`src/rtl/tt_um_jleugeri_ttt_scheduler.sv`:
```
// Round-based event scheduler: snapshots per-processor start/stop flags and emits them in index order.
// Optional build macro TTT_SCHED_FASTSKIP_EN replaces the one-index-per-cycle scan with a priority encoder.
module tt_um_jleugeri_ttt_scheduler #(
  parameter int NUM_PROCESSORS = 10,
  parameter int IDX_W          = $clog2(NUM_PROCESSORS)
) (
  input  logic                        clk,
  input  logic                        rst_n,
  input  logic                        go_in,
  input  logic [2*NUM_PROCESSORS-1:0] tstartstop_in,
  input  logic                        next_in,
  output logic                        valid_out,
  output logic [IDX_W-1:0]            idx_out,
  output logic                        t_start_out,
  output logic                        t_stop_out,
  output logic                        hot_out,
  output logic                        done_out,
  output logic [IDX_W:0]              event_count_out
);

  typedef enum logic [1:0] {IDLE, SCAN, EMIT, DONE} state_t;

  localparam logic [IDX_W-1:0] LAST_IDX = IDX_W'(NUM_PROCESSORS - 1);

`ifdef TTT_SCHED_FASTSKIP_EN
  localparam bit FASTSKIP = 1'b1;
`else
  localparam bit FASTSKIP = 1'b0;
`endif

  state_t                           state, state_nxt;
  logic [NUM_PROCESSORS-1:0][1:0]   snap;      // [i][0] = start, [i][1] = stop
  logic [IDX_W-1:0]                 idx;
  logic [IDX_W-1:0]                 idx_q;
  logic [IDX_W:0]                   count;
  logic                             hit;
  logic [IDX_W-1:0]                 emit_idx;

`ifdef TTT_SCHED_FASTSKIP_EN
  // Cleared pairs below idx never re-arm, so the lowest pending index is always >= idx.
  always_comb begin
    hit      = 1'b0;
    emit_idx = '0;
    for (int i = NUM_PROCESSORS - 1; i >= 0; i--) begin
      if (snap[i] != 2'b00) begin
        hit      = 1'b1;
        emit_idx = IDX_W'(i);
      end
    end
  end
`else
  assign hit      = |snap[idx];
  assign emit_idx = idx;
`endif

  // NOTE: every variable driven here gets a default first, so no path can infer a latch.
  always_comb begin
    state_nxt = state;
    case (state)
      IDLE: if (go_in) state_nxt = SCAN;
      SCAN: begin
        if (hit)                             state_nxt = EMIT;
        else if (FASTSKIP || idx == LAST_IDX) state_nxt = DONE;
      end
      EMIT: if (next_in) state_nxt = (idx == LAST_IDX) ? DONE : SCAN;
      DONE: state_nxt = IDLE;
      default: state_nxt = IDLE;
    endcase
  end

  // NOTE: sequential state uses non-blocking assignments only; the snapshot is
  // deliberately reset too, so an aborted round leaves no stale events behind.
  always_ff @(posedge clk or negedge rst_n) begin
    if (!rst_n) begin
      state <= IDLE;
      snap  <= '0;
      idx   <= '0;
      idx_q <= '0;
      count <= '0;
    end else begin
      state <= state_nxt;
      case (state)
        IDLE: begin
          if (go_in) begin
            snap  <= tstartstop_in;
            idx   <= '0;
            count <= '0;
          end
        end
        SCAN: begin
          if (hit) begin
            idx   <= emit_idx;
            idx_q <= emit_idx;
          end else if (!FASTSKIP && idx != LAST_IDX) begin
            idx <= idx + 1'b1;
          end
        end
        EMIT: begin
          if (next_in) begin
            snap[idx] <= 2'b00;
            count     <= count + 1'b1;
            if (idx != LAST_IDX) idx <= idx + 1'b1;
          end
        end
        default: ;
      endcase
    end
  end

  // Outputs decode directly from registered state, so reset clears them without waiting for a clock.
  assign valid_out       = (state == EMIT);
  assign t_start_out     = valid_out & snap[idx][0];
  assign t_stop_out      = valid_out & snap[idx][1];
  assign hot_out         = (state == SCAN) || (state == EMIT);
  assign done_out        = (state == DONE);
  assign idx_out         = idx_q;
  assign event_count_out = count;

endmodule

```
`config.mk`:
```
export PLATFORM = asap7
export DESIGN_NAME = tt_um_jleugeri_ttt_scheduler
export DESIGN_NICKNAME = d
export VERILOG_FILES = /design/src/rtl/tt_um_jleugeri_ttt_scheduler.sv
export SDC_FILE = /design/constraint.sdc
export NUM_CORES = 1
export LEC_CHECK = 0
export BUFFER_PORTS_ARGS = -buffer_cell BUFx2_ASAP7_75t_R
export CAP_MARGIN = 20
export CORE_MARGIN = 1
export CORE_UTILIZATION = 43
export CORNER = BC
export DETAILED_ROUTE_END_ITERATION = 8
export PLACE_DENSITY_LB_ADDON = 0.3
export SYNTH_ARGS = -nofsm -noshare
export SYNTH_HDL_FRONTEND = slang
export SYNTH_SLANG_ARGS = --single-unit
```
`constraint.sdc`:
```
# times in ps, capacitances in fF
create_clock -name clk -period 388 [get_ports clk]
set_input_delay 19.4 -clock clk [delete_from_list [all_inputs] [get_ports clk]]
set_output_delay 19.4 -clock clk [all_outputs]
set_load 3 [all_outputs]
```
==> flow_summary.yaml, run 1 <==
layout:
  final_common_cell: "BUFx2"
  final_cell_area_sq_um: 37.67
  nets: 336
  diodes: 0
  area_growth_pct: 23.64
  utilization_pct: 55.57
  drive_above_1_share_pct: 38.34
  final_cell_mix: "BUFx2 (61), DFFASRHQNx1 (35), TIEHIx1 (35)"
floorplan:
  die-area_sq_um: 108.5
  coreArea_sq_um: 67.80
  row_count: 30
  die_y_microns: 10.42
  io_pins: 38
  die_x_microns: 10.42
  start_util_pct: 44.95
detailed_routing:
  drt_iter0_drc: 46
  drt_first_pass_iters: 4
  drtAntennaViolNets: 0
  remaining_drc_errors: 0
  vias_per_cell: 6.308
  wl_per_cell_microns: 1.668
  routed_wl_microns: 622
  num_vias: 2353
logic_synthesis:
  postSynthCellCount: 225
  ys_seq_area_share_pct: 43.54
  yosys_register_bits: 35
  yosysWarnings: 1
  synth.distinct_cells: 29
  netlist_area_sq_um: 30.47
  synth_top_area_share_pct: 43.54
  syn_avg_cell_area_sq_um: 0.1354
  synth_area_leaders: "DFFASRHQNx1 (44%), NAND2x1 (5.7%), OA21x2 (5.4%), AO21x1 (5.2%), NOR2x1 (5.2%)"
  synth_area_leader_cell: "DFFASRHQNx1"
timing:
  period_share_pct: 73.41
  final_hold_viol_count: 0
  clock_skew_ps: 3.466
  fin_worst_hold_slack_ps: 2.259
  max_slew_margin_pct: 60.08
  setup_tns_ps: 0
  rsz0062_at_grt: "no"
  setup_viol: 0
  worst_pin_slew_ps: 127.8
  drv_slew: 0
  post-route-min-period_ps: 284.8
  timing.fmax_mhz: 3511
grt:
  grt_max_degree: 36
  grt_pass1_wl_microns: 1014
  grt_overflow: 0
  track_usage_pct: 7.249
  grt_pass1_vias: 2184
min_path:
  min_to: "snap[14]"
  min_path_type: "in2reg"
  hold_path_depth: 4
  min_from: "tstartstop_in[14]"
critical_path:
  cp_max_fo: 18
  worst_r2r_path_depth: 7
  r2r-start: "emit_idx[0]"
  cp.arrival_ps: 265
  critPathTopFamily: "flip-flops"
  setup.worst_path.start_class: "register"
  rrSetupSlack_ps: 111
  endpoint_kind: "output pin"
  crit_type: "reg2out"
  reg2reg_to: "emit_idx[2]"
  cp.required_ps: 369
  slowest_stage: "DFFASRHQNx1"
  slowest_delay_ps: 85
  path_buf_inv: 2
  crit_path_cell_trace: "INVx2 -> OA211x2 -> OA21x2 -> OR3x1 -> AND2x2 -> BUFx2"
power_and_ir_drop:
  peakVddDrop_mv: 4.177
  p_total_mw: 0.8708
  powerDensity_nw_per_um2: 23110
  p_leak_nw: 18.02
cts:
  cts_num_sinks: 35
  cts.reportedPaths.clkPinSlew_ps: 25
  clk_latency_ps: 39
  cts_tree: "done"
  cts.path.max_buffers: 2
  cts-htree-levels: 2
  clockRootBuffer: "BUFx2"
  cts_resized: 0
  cts_made_buffers: 5
job:
  maxCapViolations: 0
outcome:
  outcome: "finished clean"
place:
  placed_area_sq_um: 35.23
  hpwl_microns: 462.3
  portBuffers: 37
  place_congestion: 0.5417
cell type report:
| cell class | instances | area, sq um |
|---|---|---|
| repair buffers | 57 | 4.170 |
| fillers | 408 | 30.12 |
| inverters | 30 | 1.327 |
| flip-flops and latches | 35 | 13.27 |
| well taps | 60 | 1.750 |
| clock buffers | 8 | 1.064 |
| multi-input cells | 148 | 14.57 |
| tie cells | 35 | 1.531 |
worst max-delay path by stage:
| stage | startpoint | to | cells after the start |
|---|---|---|---|
| after floorplan | emit_idx[1] | emit_idx[1] | 8 |
| after detailed placement | emit_idx[0] | emit_idx[2] | 7 |
| after CTS | emit_idx[0] | t_stop_out | 6 |
| after global placement | emit_idx[0] | emit_idx[1] | 7 |
| final | emit_idx[0] | t_stop_out | 6 |
| after global routing | emit_idx[0] | t_stop_out | 6 |
power breakdown:
part,leakage (nW),switching (mW),internal (mW)
Clock,0.902,0.0481,0.0695
Sequential,4.02,0.0769,0.222
Combinational,13.1,0.221,0.234
cell usage after synthesis:
cell type and number:
AND2x2 15, INVx2 1, OR2x2 4, DFFASRHQNx1 35, OA22x2 1, OA21x2 16
OR3x2 1, OR3x1 8, BUFx3 1, BUFx2 7, OR4x1 1, NOR2x1 18
AO21x1 18, AOI22x1 1, XNOR2x2 1, AO221x1 2, AOI211x1 1, INVx1 29
AND3x1 12, BUFx12f 2, OAI21x1 3, AO32x1 6, OAI22x1 1, OA211x2 13
AO221x2 3, BUFx6f 1, AND4x1 3, NAND2x1 20, TIEHIx1 1
cell families after synthesis:
logic type / synth area share [%]
XOR/XNOR: 0.5263
buffers and inverters: 8.517
AO/OA/AOI/OAI: 23.49
other: 0.1435
flip-flops: 43.54
AND/OR/NAND/NOR: 23.78
through the flow:
step	setup WS, ps	std cells
detailed placement	117.1	346
floorplan	163.6	259
CTS	105.2	373
global route	95.40	373
finish	103.2	373
global placement	122.5	346
worst min-delay path, delay by kind of cell:
family                 cells  cell delay, ps
buffers and inverters      2              16
AO/OA/AOI/OAI              1              13
AND/OR/NAND/NOR            1               7
registers in the layout, indices dropped and copies added (netlist names):
register / flops
emit_idx: 4
event_count_out: 5
idx_out: 4
snap: 20
state: 2
routing by layer:
metal / wire length [microns] / share of wire (%) / up-vias / track usage, %
M7: 0 / 0 / - / 0
M6: 0 / 0 / 0 / 0
M5: 27 / 4.3 / 0 / 2.921
M4: 58 / 9.3 / 30 / 2.291
M3: 303 / 49 / 140 / 13.98
M2: 232 / 37 / 1279 / 16.42
M1: - / - / 904 / -
what timing repair did:
item                      CTS  global route
hold buffers               19             0
hold endpoints to repair   29             0
setup buffers               0             0
Note: power is estimated with default switching activity, not from simulation.
==> run 2: changes to the inputs <==
==> constraint.sdc (replaced) <==
# times in ps, capacitances in fF
create_clock -name clk -period 251 [get_ports clk]
set_input_delay 12.55 -clock clk [delete_from_list [all_inputs] [get_ports clk]]
set_output_delay 12.55 -clock clk [all_outputs]
set_load 3 [all_outputs]
==> run 2 against run 1 <==
Effect of this change:
- the run now ends with hold timing unresolved
- global-route usage is essentially flat
- sequential power increased by 41%
- sequential share of layout area decreased by 1.7 points
- register-to-register slack worse by 98 ps
- sequential cell count is the same
- combinational power rose by 70%
- utilization grew 2.8 points
- largest cell class unchanged
- highest routed layer unchanged
==> flow_summary.yaml, run 2 (synthesized netlist as in run 1, its figures left out) <==
job:
  maxCapViolations: 0
detailed_routing:
  m3_length_microns: 304
  drt_first_pass_iters: 4
  remaining_drc_errors: 0
  wl_per_cell_microns: 1.576
  vias_per_cell: 6.109
  drtAntennaViolNets: 0
  routed_wl_microns: 624
  drt_iter0_drc: 72
  num_vias: 2419
  wl_m4_microns: 51
  m2_length_microns: 242
power_and_ir_drop:
  p_total_mw: 1.379
  peakVddDrop_mv: 6.809
  p_leak_nw: 19.44
  powerDensity_nw_per_um2: 34860
cts:
  cts_num_sinks: 35
  cts-htree-levels: 2
  clk_latency_ps: 40
  clockRootBuffer: "BUFx2"
  cts.reportedPaths.clkPinSlew_ps: 27
  cts_tree: "done"
  cts_made_buffers: 5
  cts_resized: 0
  cts.path.max_buffers: 2
floorplan:
  row_count: 30
  io_pins: 38
  coreArea_sq_um: 67.80
  die_y_microns: 10.42
  die_x_microns: 10.42
  start_util_pct: 44.95
  die-area_sq_um: 108.5
timing:
  rsz0062_at_grt: "no"
  worst_pin_slew_ps: 111.9
  period_share_pct: 96.54
  setup_tns_ps: 0
  timing.fmax_mhz: 4127
  final_hold_viol_count: 1
  fin_worst_hold_slack_ps: -0.04177
  clock_skew_ps: 3.796
  drv_slew: 0
  post-route-min-period_ps: 242.3
  max_slew_margin_pct: 65.02
  setup_viol: 0
layout:
  drive_above_1_share_pct: 42.56
  area_growth_pct: 29.86
  diodes: 0
  fillers: 377
  utilization_pct: 58.37
  multiInputGateArea_sq_um: 14.57
  regMostFlops: "snap"
  final_common_cell: "BUFx2"
  largest_reg_flops: 20
  post_layout_nonfiller_instances: 396
  nets: 359
  seq_area_sq_um: 13.27
  final_cell_mix: "BUFx2 (77), DFFASRHQNx1 (35), TIEHIx1 (35)"
critical_path:
  cp.required_ps: 238
  cp.arrival_ps: 230
  cp_max_fo: 18
  crit_type: "reg2out"
  setup.worst_path.start_class: "register"
  endpoint_kind: "output pin"
place:
  hpwl_microns: 467.1
  place_congestion: 0.5476
  place_inst: 353
  portBuffers: 37
outcome:
  violations: "hold timing"
  outcome: "finished, violations left"
grt:
  grt_pass1_vias: 2318
  track_usage_pct: 7.220
  grt_overflow: 0
  grt_pass1_wl_microns: 1027
  grt_max_degree: 36
min_path:
  min_path_type: "in2async"
==> run 2: cell types whose count changed in the layout (fill, tap and decap cells not counted), sizes merged <==
cell	before	now
BUF	65	88
==> run 2: cell type report <==
cell class | count | area share [%]
Multi-Input combinational cell | 148 | 36.81
Sequential cell | 35 | 33.53
Timing Repair Buffer | 80 | 15.33
Tap cell | 60 | 4.422
Tie cell | 35 | 3.869
Inverter | 30 | 3.353
Clock buffer | 8 | 2.690
==> run 2: timing repair <==
action,CTS,global route
endpoints found under the hold margin,55,0
hold buffers,35,0
setup buffers,0,0
setup endpoints to repair,0,0
==> run 2: final timing paths <==
| path | startpoint | to | slack [ps] | depth (start not counted) |
|---|---|---|---|---|
| max | emit_idx[0] | t_start_out | 9 | 7 |
| min | rst_n | idx_out[3] | -0.04 | 2 |
| max reg2reg | emit_idx[0] | emit_idx[3] | 14 | 8 |
| min reg2reg | snap[17] | snap[17] | 47 | 2 |
| max in group asynchronous | rst_n | snap[7] | 227 | 2 |
| min in group clk | tstartstop_in[0] | snap[0] | 1 | 3 |
==> run 2: power breakdown <==
group	internal, mW	switching, mW	total [mW]
logic	0.387	0.387	0.774
clock network	0.107	0.0758	0.183
registers	0.343	0.0799	0.422
total	0.837	0.543	1.38
==> run 2: layer usage <==
metal,GRT usage (%),vias to the layer above,part of all wire [%]
M1,-,950,-
M2,15.97,1322,39
M3,14.23,120,49
M4,2.587,27,8.2
M5,2.575,0,3.8
M6,0,0,0
M7,0,-,0
==> run 2: critical path, cell delays in order, from the launching register on <==
cell and delay (ps):
DFFASRHQNx1 45, BUFx6f 19, INVx2 14, OA211x2 30
OA21x2 17, OR3x1 26, AND2x2 18, BUFx2 17
==> run 2: metrics by stage <==
stage	area, sq um	setup slack (ps)
floorplan	31.96	26.65
global placement	35.95	20.86
detailed placement	35.95	18.17
CTS	39.57	10.90
global route	39.57	3.442
finish	39.57	8.673
==> run 3: changes to the inputs <==
--- a/config.mk
+++ b/config.mk
@@ -5,6 +5,7 @@
 export SDC_FILE = /design/constraint.sdc
 export NUM_CORES = 1
 export LEC_CHECK = 0
+export ABC_AREA = 1
 export BUFFER_PORTS_ARGS = -buffer_cell BUFx2_ASAP7_75t_R
 export CAP_MARGIN = 20
 export CORE_MARGIN = 1
==> run 3 against run 2 <==
Effect of this change:
- clock skew about the same
- power decreased by 6.0%
- highest routed layer unchanged
- the flow now finishes without violations
- final area increased by 6.1%
- synthesized area increased by 6.3%
- sequential share of layout area decreased by 1.9 points
- worst setup slack improved by 2.1 ps
==> flow_summary.yaml, run 3 <==
critical_path:
  slowest_stage: "DFFASRHQNx1"
  r2r-start: "emit_idx[0]"
  crit_path_cell_trace: "INVx5 -> BUFx3 -> NOR2x1 -> OAI21x1 -> AOI21x1 -> NOR3x1 -> NOR2x1 -> BUFx2"
  setup.worst_path.start_class: "register"
  rrSetupSlack_ps: 19
  reg2reg_to: "emit_idx[2]"
  cp.required_ps: 238
  cp_max_fo: 12
  endpoint_kind: "output pin"
  crit_path_frequent_cell: "NOR2x1"
  cp.arrival_ps: 228
  crit_type: "reg2out"
  worst_r2r_path_depth: 10
  slowest_delay_ps: 66
timing:
  worst_pin_slew_ps: 122.6
  drv_slew: 0
  timing.fmax_mhz: 4163
  post-route-min-period_ps: 240.2
  clock_skew_ps: 3.842
  setup_viol: 0
  max_slew_margin_pct: 61.68
  final_hold_viol_count: 0
  rsz0062_at_grt: "no"
  setup_tns_ps: 0
  period_share_pct: 95.70
floorplan:
  coreArea_sq_um: 72.32
  die_y_microns: 10.68
  io_pins: 38
  row_count: 31
  die_x_microns: 10.68
  die-area_sq_um: 114.0
  start_util_pct: 44.80
layout:
  final_cell_mix: "BUFx2 (79), INVx1 (41), DFFASRHQNx1 (35), TIEHIx1 (35)"
  final_common_cell: "BUFx2"
  diodes: 0
  area_growth_pct: 29.61
  drive_above_1_share_pct: 32.97
  nets: 387
  post_layout_nonfiller_instances: 426
  fillers: 418
  regMostFlops: "snap"
  largest_reg_flops: 20
power_and_ir_drop:
  powerDensity_nw_per_um2: 30870
  p_leak_nw: 20.03
  pwr-share-comb_pct: 58.4
  switching_share_pct: 47.45
  p_switching_mw: 0.6150
  p_clk_share_pct: 10.8
  intPower_mw: 0.6812
  seq_power_share_pct: 30.7
  peakVddDrop_mv: 7.539
logic_synthesis:
  synth_fa_ha_area_share_pct: 0
  ys_seq_area_share_pct: 40.95
  post-synth-top-count-cell: "INVx1"
  synth-compound-area-share_pct: 20.03
  synthSimpleGateAreaFrac_pct: 28.67
  synth_top_flop_cell: "DFFASRHQNx1"
  syn_avg_cell_area_sq_um: 0.1317
  synth-xor-area-share_pct: 0.4950
  synthArstFlopShare_pct: 100.0
  synth_area_leader_cell: "DFFASRHQNx1"
  yosysWarnings: 1
  synth_common_cells: "INVx1 (41), DFFASRHQNx1 (35), NAND2x1 (33), NOR2x1 (33), OAI21x1 (22)"
  yosys_register_bits: 35
  postSynthCellCount: 246
  synth_top_area_share_pct: 40.95
  synth_comb_area_leader: "simple AND/OR/NAND/NOR gates"
  synth_area_leaders: "DFFASRHQNx1 (41%), NAND2x1 (8.9%), NOR2x1 (8.9%), OAI21x1 (7.9%), INVx1 (5.5%)"
  synth.distinct_cells: 30
  netlist_area_sq_um: 32.40
place:
  hpwl_microns: 496.3
  portBuffers: 37
  place_congestion: 0.5316
  place_inst: 379
cts:
  cts-htree-levels: 2
  cts.reportedPaths.clkPinSlew_ps: 24
  cts.path.max_buffers: 2
  cts_resized: 0
  cts_num_sinks: 35
  clk_latency_ps: 39
  cts_made_buffers: 5
  cts_tree: "done"
  clockRootBuffer: "BUFx2"
detailed_routing:
  drt_first_pass_iters: 2
  remaining_drc_errors: 0
  num_vias: 2498
  wl_per_cell_microns: 1.507
  vias_per_cell: 5.864
  drtAntennaViolNets: 0
  routed_wl_microns: 642
  drt_iter0_drc: 58
grt:
  grt_pass1_wl_microns: 1073
  grt_max_degree: 36
  grt_overflow: 0
  track_usage_pct: 7.309
  grt_pass1_vias: 2400
min_path:
  min_to: "state[1]"
  hold_path_depth: 4
  min_from: "next_in"
  min_path_type: "in2reg"
job:
  maxCapViolations: 0
outcome:
  outcome: "finished clean"
## run 3: stage by stage
stage / power [mW] / setup slack, ps / hold slack [ps] / util [%] / instance area (sq um)
5_1_grt: 1.346 / 2.160 / 0.5226 / 58.06 / 41.99
3_5_place_dp: 1.138 / 20.33 / 27.49 / 52.90 / 38.26
2_1_floorplan: 1.038 / 30.01 / -4.354 / - / 33.88
3_3_place_gp: 1.131 / 21.38 / 27.37 / 52.90 / 38.26
4_1_cts: 1.299 / 11.18 / 1.020 / 57.86 / 41.84
6_report: 1.296 / 10.80 / 2.203 / 58.06 / 41.99
## run 3: how the worst max path moves through the flow
stage | from | end | slack [ps]
after floorplan | state[1] | event_count_out[4] | 30
after global placement | emit_idx[1] | emit_idx[2] | 21
after detailed placement | emit_idx[1] | emit_idx[2] | 20
after CTS | emit_idx[0] | t_start_out | 11
after global routing | emit_idx[0] | t_stop_out | 2
final | emit_idx[0] | t_stop_out | 11
## run 3: critical path: cells and delay by family (launching register included)
| family | cells | cell delay (ps) |
|---|---|---|
| compound gates | 2 | 24 |
| buf+inv | 3 | 53 |
| flops | 1 | 66 |
| simple gates | 3 | 43 |
## run 3: timing repair
action	CTS	global route
hold buffers	35	2
setup buffers	2	0
setup endpoints to repair	1	0
endpoints found under the hold margin	55	2
## run 3: kinds of logic after synthesis
logic type,Yosys count
flip-flops,35
buffers and inverters,56
other,1
AO/OA/AOI/OAI,58
AND/OR/NAND/NOR,95
XOR/XNOR,1
## run 3: cell type report
cell class / instances / area, sq um / share of cell area [%]
Multi-Input combinational cell: 154 / 15.94 / 37.95
Sequential cell: 35 / 13.27 / 31.60
Timing Repair Buffer: 84 / 6.328 / 15.07
Inverter: 48 / 2.318 / 5.521
Tap cell: 62 / 1.808 / 4.306
Tie cell: 35 / 1.531 / 3.646
Clock buffer: 7 / 0.7144 / 1.701
Clock inverter: 1 / 0.08748 / 0.2083
## run 3: power groups by stage
stage	logic [mW]	registers [mW]	clock network, mW
finish	0.757	0.398	0.141
global route	0.794	0.405	0.148
CTS	0.759	0.398	0.142
detailed placement	0.726	0.412	0
global placement	0.721	0.410	0
floorplan	0.646	0.392	0
## run 3: layer usage
| metal | global-route usage (%) | wire length, microns | part of all wire [%] |
|---|---|---|---|
| M2 | 16.56 | 248 | 39 |
| M3 | 14.76 | 317 | 49 |
| M4 | 2.777 | 63 | 9.8 |
| M5 | 1.500 | 13 | 2.0 |
| M6 | 0 | 0 | 0 |
| M7 | 0 | 0 | 0 |
